### config.mk
export PLATFORM = ihp-sg13g2
export DESIGN_NAME = uart_paddle_ctrl_flat
export DESIGN_NICKNAME = d
export VERILOG_FILES = /design/src/rtl/uart_paddle_ctrl_if.sv /design/src/rtl/uart_paddle_ctrl.sv /design/src/flat_wrapper.sv
export SDC_FILE = /design/constraint.sdc
export NUM_CORES = 1
export LEC_CHECK = 0
export BUFFER_PORTS_ARGS = -buffer_cell sg13g2_buf_2
export CORE_MARGIN = 25
export CORE_UTILIZATION = 27
export CTS_CLUSTER_DIAMETER = 200
export DETAILED_ROUTE_END_ITERATION = 16
export GPL_TIMING_DRIVEN = 0
export PLACE_DENSITY = 0.52
export SYNTH_ARGS = -nofsm -noshare
export SYNTH_HDL_FRONTEND = slang
export SYNTH_SLANG_ARGS = --single-unit
### constraint.sdc
create_clock -name clk25MHz -period 2.2 [get_ports clk25MHz]
set_clock_uncertainty 0.2 [all_clocks]
set_input_delay 0.22 -clock clk25MHz [delete_from_list [all_inputs] [get_ports clk25MHz]]
set_output_delay 0.22 -clock clk25MHz [all_outputs]
set_load 0.01 [all_outputs]
### src/rtl/uart_paddle_ctrl_if.sv
// Byte/frame inputs and paddle command outputs of the UART paddle controller.
// The slave modport is the controller side; master is the driver/observer side.
interface uart_paddle_ctrl_if;
  logic [7:0] rx_data;
  logic       rx_valid;
  logic       frame_tick;
  logic       p1_up;
  logic       p1_down;
  logic       p2_up;
  logic       p2_down;
  logic       pause;
  logic       game_reset;
  logic       cmd_err;

  modport master (
    output rx_data, rx_valid, frame_tick,
    input  p1_up, p1_down, p2_up, p2_down, pause, game_reset, cmd_err
  );

  modport slave (
    input  rx_data, rx_valid, frame_tick,
    output p1_up, p1_down, p2_up, p2_down, pause, game_reset, cmd_err
  );
endinterface

### src/rtl/uart_paddle_ctrl.sv
// Decodes 0xA5-prefixed UART commands into paddle hold/pause/reset controls.
// Optional macro CMD_TIMEOUT_EN adds a WAIT_CMD inactivity timeout.
module uart_paddle_ctrl #(
  parameter int unsigned HOLD_FRAMES    = 4,
  parameter int unsigned TIMEOUT_CYCLES = 25000
) (
  input logic               clk25MHz,
  input logic               rst_n,
  uart_paddle_ctrl_if.slave bus
);

  localparam logic [7:0] Hdr    = 8'hA5;
  localparam logic [7:0] HoldLd = 8'(HOLD_FRAMES);

  if (HOLD_FRAMES < 1 || HOLD_FRAMES > 255 || TIMEOUT_CYCLES < 1 || TIMEOUT_CYCLES > 65535)
  begin : g_param_chk
    $error("uart_paddle_ctrl: HOLD_FRAMES or TIMEOUT_CYCLES out of range");
  end

  typedef enum logic [1:0] {StWaitHdr, StWaitCmd, StExec} state_e;

  state_e          state_q, state_d;
  logic [7:0]      cmd_q, cmd_d;
  logic [1:0][7:0] cnt_q, cnt_d;
  logic [1:0]      up_q, up_d, dn_q, dn_d;
  logic            pause_q, pause_d;
  logic            game_reset_q, game_reset_d;
  logic            cmd_err_q, cmd_err_d;

`ifdef CMD_TIMEOUT_EN
  localparam logic [15:0] TmoLast = 16'(TIMEOUT_CYCLES - 1);
  logic [15:0] tmo_q, tmo_d;
`endif

  always_comb begin
    state_d      = state_q;
    cmd_d        = cmd_q;
    cnt_d        = cnt_q;
    up_d         = up_q;
    dn_d         = dn_q;
    pause_d      = pause_q;
    game_reset_d = 1'b0;
    cmd_err_d    = 1'b0;
`ifdef CMD_TIMEOUT_EN
    tmo_d        = tmo_q;
`endif

    // Frame aging first so that a same-cycle EXEC load below overrides it.
    if (!pause_q && bus.frame_tick) begin
      for (int p = 0; p < 2; p++) begin
        if (cnt_q[p] != 8'd0) begin
          cnt_d[p] = cnt_q[p] - 8'd1;
          if (cnt_q[p] == 8'd1) begin
            up_d[p] = 1'b0;
            dn_d[p] = 1'b0;
          end
        end
      end
    end

    case (state_q)
      StWaitHdr: begin
        if (bus.rx_valid && bus.rx_data == Hdr) begin
          state_d = StWaitCmd;
`ifdef CMD_TIMEOUT_EN
          tmo_d   = '0;
`endif
        end
      end

      StWaitCmd: begin
        if (bus.rx_valid) begin
          if (bus.rx_data == Hdr) begin
`ifdef CMD_TIMEOUT_EN
            tmo_d = '0;
`endif
          end else begin
            cmd_d   = bus.rx_data;
            state_d = StExec;
          end
        end
`ifdef CMD_TIMEOUT_EN
        else if (tmo_q == TmoLast) begin
          state_d   = StWaitHdr;
          cmd_err_d = 1'b1;
          tmo_d     = '0;
        end else begin
          tmo_d = tmo_q + 16'd1;
        end
`endif
      end

      StExec: begin
        state_d   = StWaitHdr;
        cmd_err_d = bus.rx_valid;
        case (cmd_q)
          8'h01: if (!pause_q) begin cnt_d[0] = HoldLd; up_d[0] = 1'b1; dn_d[0] = 1'b0; end
          8'h02: if (!pause_q) begin cnt_d[0] = HoldLd; up_d[0] = 1'b0; dn_d[0] = 1'b1; end
          8'h03: if (!pause_q) begin cnt_d[1] = HoldLd; up_d[1] = 1'b1; dn_d[1] = 1'b0; end
          8'h04: if (!pause_q) begin cnt_d[1] = HoldLd; up_d[1] = 1'b0; dn_d[1] = 1'b1; end
          8'h10: begin
            pause_d = ~pause_q;
            up_d    = '0;
            dn_d    = '0;
            // Leaving pause restarts hold counters from zero.
            if (pause_q) cnt_d = '0;
          end
          8'h20: begin
            game_reset_d = 1'b1;
            pause_d      = 1'b0;
            cnt_d        = '0;
            up_d         = '0;
            dn_d         = '0;
          end
          default: cmd_err_d = 1'b1;
        endcase
      end

      default: state_d = StWaitHdr;
    endcase
  end

  always_ff @(posedge clk25MHz or negedge rst_n) begin
    if (!rst_n) begin
      state_q      <= StWaitHdr;
      cmd_q        <= 8'h00;
      cnt_q        <= '0;
      up_q         <= '0;
      dn_q         <= '0;
      pause_q      <= 1'b0;
      game_reset_q <= 1'b0;
      cmd_err_q    <= 1'b0;
    end else begin
      state_q      <= state_d;
      cmd_q        <= cmd_d;
      cnt_q        <= cnt_d;
      up_q         <= up_d;
      dn_q         <= dn_d;
      pause_q      <= pause_d;
      game_reset_q <= game_reset_d;
      cmd_err_q    <= cmd_err_d;
    end
  end

`ifdef CMD_TIMEOUT_EN
  always_ff @(posedge clk25MHz or negedge rst_n) begin
    if (!rst_n) tmo_q <= '0;
    else        tmo_q <= tmo_d;
  end
`endif

  assign bus.p1_up      = up_q[0];
  assign bus.p1_down    = dn_q[0];
  assign bus.p2_up      = up_q[1];
  assign bus.p2_down    = dn_q[1];
  assign bus.pause      = pause_q;
  assign bus.game_reset = game_reset_q;
  assign bus.cmd_err    = cmd_err_q;

endmodule

### src/flat_wrapper.sv
// flat-port wrapper written by rule: the top's interface ports become plain ports
module uart_paddle_ctrl_flat 
#(
  parameter int unsigned HOLD_FRAMES    = 4,
  parameter int unsigned TIMEOUT_CYCLES = 25000
)
  (clk25MHz, rst_n, bus_rx_data, bus_rx_valid, bus_frame_tick, bus_p1_up, bus_p1_down, bus_p2_up, bus_p2_down, bus_pause, bus_game_reset, bus_cmd_err);
  uart_paddle_ctrl_if bus_i ();
  input logic clk25MHz;
  input logic rst_n;
  input wire logic [$bits(bus_i.rx_data)-1:0] bus_rx_data;
  input wire logic [$bits(bus_i.rx_valid)-1:0] bus_rx_valid;
  input wire logic [$bits(bus_i.frame_tick)-1:0] bus_frame_tick;
  output wire logic [$bits(bus_i.p1_up)-1:0] bus_p1_up;
  output wire logic [$bits(bus_i.p1_down)-1:0] bus_p1_down;
  output wire logic [$bits(bus_i.p2_up)-1:0] bus_p2_up;
  output wire logic [$bits(bus_i.p2_down)-1:0] bus_p2_down;
  output wire logic [$bits(bus_i.pause)-1:0] bus_pause;
  output wire logic [$bits(bus_i.game_reset)-1:0] bus_game_reset;
  output wire logic [$bits(bus_i.cmd_err)-1:0] bus_cmd_err;
  assign bus_i.rx_data = bus_rx_data;
  assign bus_i.rx_valid = bus_rx_valid;
  assign bus_i.frame_tick = bus_frame_tick;
  assign bus_p1_up = bus_i.p1_up;
  assign bus_p1_down = bus_i.p1_down;
  assign bus_p2_up = bus_i.p2_up;
  assign bus_p2_down = bus_i.p2_down;
  assign bus_pause = bus_i.pause;
  assign bus_game_reset = bus_i.game_reset;
  assign bus_cmd_err = bus_i.cmd_err;
  uart_paddle_ctrl #(.HOLD_FRAMES(HOLD_FRAMES), .TIMEOUT_CYCLES(TIMEOUT_CYCLES)) u_core (.clk25MHz(clk25MHz), .rst_n(rst_n), .bus(bus_i));
endmodule
==> flow_results.xml <==
<?xml version="1.0" encoding="UTF-8"?>
<metrics>
  <group name="sta">
    <metric name="holdWs" unit="ps">87.9</metric>
    <metric name="final-hold-violation-count" unit="">0</metric>
    <metric name="fin_setup_tns" unit="ps">0</metric>
    <metric name="setup_viol" unit="">0</metric>
    <metric name="achievable-frequency" unit="GHz">0.594</metric>
    <metric name="min_period_over_period" unit="%">76.5</metric>
    <metric name="fanout_violations" unit="">0</metric>
    <metric name="tightestPinTransition" unit="ps">352</metric>
    <metric name="layout_min_cycle_time" unit="ps">1680</metric>
    <metric name="grt_setup_unrepaired" unit="">false</metric>
    <metric name="report.final.slew_viol_count" unit="">0</metric>
    <metric name="relSlewSlack" unit="%">86.0</metric>
  </group>
  <group name="global_routing">
    <metric name="wire_length_of_the_first_global_routing_pass" unit="microns">10300</metric>
    <metric name="top_usage_layer" unit="">Metal2</metric>
    <metric name="global_route.usage.metal3" unit="%">5.55</metric>
    <metric name="grtUsagemetal4" unit="%">0</metric>
    <metric name="all_layer_global_routing_usage" unit="%">3.53</metric>
    <metric name="grt_pass1_vias" unit="">1702</metric>
    <metric name="grt_max_degree" unit="">9</metric>
    <metric name="globalRoute.totalOverflow" unit="">0</metric>
    <metric name="grt_antenna_before_repair" unit="">0</metric>
    <metric name="gr_util_metal2" unit="%">8.93</metric>
  </group>
  <group name="floorplanning">
    <metric name="core.rowCount" unit="">29</metric>
    <metric name="ioPinCount" unit="">19</metric>
    <metric name="dieWidth" unit="microns">161</metric>
    <metric name="core_area" unit="sq um">12100</metric>
    <metric name="die_height" unit="microns">161</metric>
    <metric name="floorplan.initialDensity" unit="%">27.6</metric>
    <metric name="area_enclosed_by_the_die_boundary" unit="sq um">26000</metric>
    <metric name="well_tap_count" unit="">0</metric>
  </group>
  <group name="logic_synthesis">
    <metric name="synth_top_area_cell" unit="">dfrbpq_1</metric>
    <metric name="post_synth_inst_count" unit="">214</metric>
    <metric name="synth.most_common_cell" unit="">dfrbpq_1</metric>
    <metric name="postSynthRegisterBits" unit="">33</metric>
    <metric name="syn_area_per_cell" unit="sq um">15.6</metric>
    <metric name="yosys_warnings" unit="">1</metric>
    <metric name="synth.top_cells.by_count" unit="">dfrbpq_1, o21ai_1, nor2_1</metric>
    <metric name="netlist_top_cells_area" unit="">dfrbpq_1, o21ai_1, nor2_1, nand3_1, mux2_1</metric>
    <metric name="synthesis.area" unit="sq um">3340</metric>
    <metric name="syn-num-nets" unit="">226</metric>
    <metric name="synth_top_cell_area_share" unit="%">48.3</metric>
    <metric name="yosys_most_used_dff" unit="">dfrbpq_1</metric>
    <metric name="ys_seq_area_share" unit="%">48.3</metric>
    <metric name="synth_cell_type_count" unit="">28</metric>
  </group>
  <group name="setup_path">
    <metric name="rr_worst_depth" unit="">9</metric>
    <metric name="cp-end-kind" unit="">register</metric>
    <metric name="slowest_delay" unit="ps">210</metric>
    <metric name="critical_path.top_delay_family" unit="">simple AND/OR/NAND/NOR gates</metric>
    <metric name="worstSetupPathDepth" unit="">9</metric>
    <metric name="critical_path_cell_list" unit="">buf_4, buf_1, nor2b_1, buf_4, buf_1, nand3_1, nor3_1, mux2_1, nor2b_1</metric>
    <metric name="reg_to_reg_critical_path_startpoint" unit="">u_core.bus.pause</metric>
    <metric name="r2r_setup_slack" unit="ps">520</metric>
    <metric name="cp.arrival" unit="ps">1590</metric>
    <metric name="critical_path.max_fanout" unit="">8</metric>
    <metric name="r2r_end" unit="">u_core.cnt_q[6]</metric>
    <metric name="worst-path-buf-inv" unit="">4</metric>
    <metric name="critical_path_launch_point_type" unit="">register</metric>
    <metric name="slowest_stage" unit="">nand3_1</metric>
    <metric name="worstPathRequired" unit="ps">2110</metric>
    <metric name="timing_worst_setup_path_type" unit="">reg -&gt; reg</metric>
  </group>
  <group name="layout">
    <metric name="layout-area-overhead-vs-synth" unit="%">16.5</metric>
    <metric name="post_layout_nonfiller_instances" unit="">267</metric>
    <metric name="layout.nets" unit="">274</metric>
    <metric name="final_layout_size_suffix_gt1_share" unit="%">12.7</metric>
    <metric name="antennaDiodeCount" unit="">0</metric>
  </group>
  <group name="clock_tree">
    <metric name="cts-root-to-sink-buffers" unit="">2</metric>
    <metric name="cts_made_buffers" unit="">9</metric>
    <metric name="clk_latency" unit="ps">230</metric>
    <metric name="cts_root_buffer" unit="">buf_4</metric>
    <metric name="clock_sink_count" unit="">33</metric>
    <metric name="worst_setup_hold_path_clk_slew" unit="ps">40</metric>
    <metric name="tritoncts" unit="">done</metric>
    <metric name="h-tree-depth" unit="">3</metric>
    <metric name="post-cts-setup-buffers" unit="">0</metric>
  </group>
  <group name="drt">
    <metric name="drt_pre_antenna_iters" unit="">4</metric>
    <metric name="ant_nets" unit="">0</metric>
    <metric name="metal2_length" unit="microns">3680</metric>
    <metric name="postRouteWirelength" unit="microns">6420</metric>
    <metric name="via_per_inst" unit="">6.09</metric>
    <metric name="detailedRoute.firstIterationViolations" unit="">55</metric>
    <metric name="drt_wl_cell" unit="microns">24.1</metric>
    <metric name="dr_total_vias" unit="">1625</metric>
    <metric name="metal4_wirelength" unit="microns">29</metric>
    <metric name="drc" unit="">0</metric>
    <metric name="metal3WireLength" unit="microns">2710</metric>
  </group>
  <group name="min_path">
    <metric name="min_delay_path_depth" unit="">2</metric>
    <metric name="worstHoldEndpoint" unit="">u_core.cnt_q[15]</metric>
    <metric name="worst_min_delay_path_category" unit="">reg -&gt; reg</metric>
    <metric name="worstHoldStart" unit="">u_core.cnt_q[15]</metric>
  </group>
  <group name="job">
    <metric name="maxCapViolCount" unit="">0</metric>
  </group>
  <group name="pwr">
    <metric name="leakage" unit="nW">526</metric>
    <metric name="ir_worst_vdd" unit="mV">3.66</metric>
    <metric name="power.density" unit="nW/um^2">421</metric>
  </group>
  <group name="placement">
    <metric name="numPortBuffers" unit="">18</metric>
    <metric name="placedCellCount" unit="">242</metric>
    <metric name="routability_congestion_estimate_from_global_placement" unit="">0.470</metric>
    <metric name="dpl.hpwl" unit="microns">4940</metric>
  </group>
  <group name="status">
    <metric name="outcome" unit="">completed</metric>
  </group>
</metrics>
-- worst max path at each step --
stage	from	end
global placement	u_core.cmd_q[4]	u_core.cnt_q[0]
floorplan	u_core.cmd_q[4]	u_core.cnt_q[0]
detailed placement	u_core.bus.pause	u_core.cnt_q[6]
global route	u_core.bus.pause	u_core.cnt_q[6]
CTS	u_core.bus.pause	u_core.cnt_q[6]
finish	u_core.bus.pause	u_core.cnt_q[6]
-- layer usage --
metal,part of all wire (%),vias up
Metal1,-,885
Metal2,57,728
Metal3,42,12
Metal4,0.45,0
Metal5,0,-
-- cells by family (layout without fill, tap and decap cells) --
kind of cell,count (synthesis),count (layout),share of synthesized area [%]
flip-flops,33,33,48.3
AND/OR/NAND/NOR,106,106,29.1
buffers and inverters,20,73,4.12
XOR/XNOR,3,3,1.30
multiplexers,7,7,3.80
AO/OA/AOI/OAI,45,45,13.3
-- where the power goes --
part / total, W / internal [W] / switching, W
Clock: 0.000312 / 0.000159 / 0.000152
Combinational: 0.000265 / 0.000123 / 0.000143
Sequential: 0.00106 / 0.000984 / 0.0000775
-- placed cells by master, fill, tap and decap left out, types with 9 or more instances in the layout --
| cell type | count |
|---|---|
| nand2_1 | 17 |
| nor2b_1 | 11 |
| buf_1 | 12 |
| o21ai_1 | 26 |
| nand3_1 | 15 |
| buf_2 | 20 |
| nor2_1 | 22 |
| buf_4 | 11 |
| dlygate4sd3_1 | 9 |
| inv_1 | 21 |
| dfrbpq_1 | 33 |
| nor3_1 | 9 |
-- sequential cells by signal, indices dropped and copies added, names as in the netlist --
| signal | count |
|---|---|
| u_core.up_q | 2 |
| u_core.bus.pause | 1 |
| u_core.bus.game_reset | 1 |
| u_core.cnt_q | 16 |
| u_core.bus.cmd_err | 1 |
| u_core.state_q | 2 |
| u_core.dn_q | 2 |
| u_core.cmd_q | 8 |
-- what timing repair did --
action                    4_1_cts  5_1_grt
hold buffers                    9        0
hold endpoints to repair       10        0
gates resized for setup         0        0
-- cell type report --
class,count,area [sq um]
sequential,33,1620
buffer,6,61.7
clock buffer,9,131
fill,805,8210
clock inverter,7,38.1
timing repair buffer,37,383
inverter,14,76.2
multi-input combinational,161,1590
-- per-stage QoR --
step	util, %	total power (W)	setup slack, ps	area, sq um
after floorplan	-	0.00125	902	3340
after global placement	29.0	0.00132	683	3510
after detailed placement	29.6	0.00132	511	3580
after CTS	32.2	0.00165	505	3900
after global routing	32.2	0.00172	350	3900
final	32.2	0.00164	516	3900
-- worst reg2reg max path, delay by kind of cell, from the launching register on --
kind | cells | stage delay, ps
AND/OR/NAND/NOR | 4 | 510
flip-flops | 1 | 180
multiplexers | 1 | 190
buffers and inverters | 4 | 480
(Power assumes the default switching activity.)
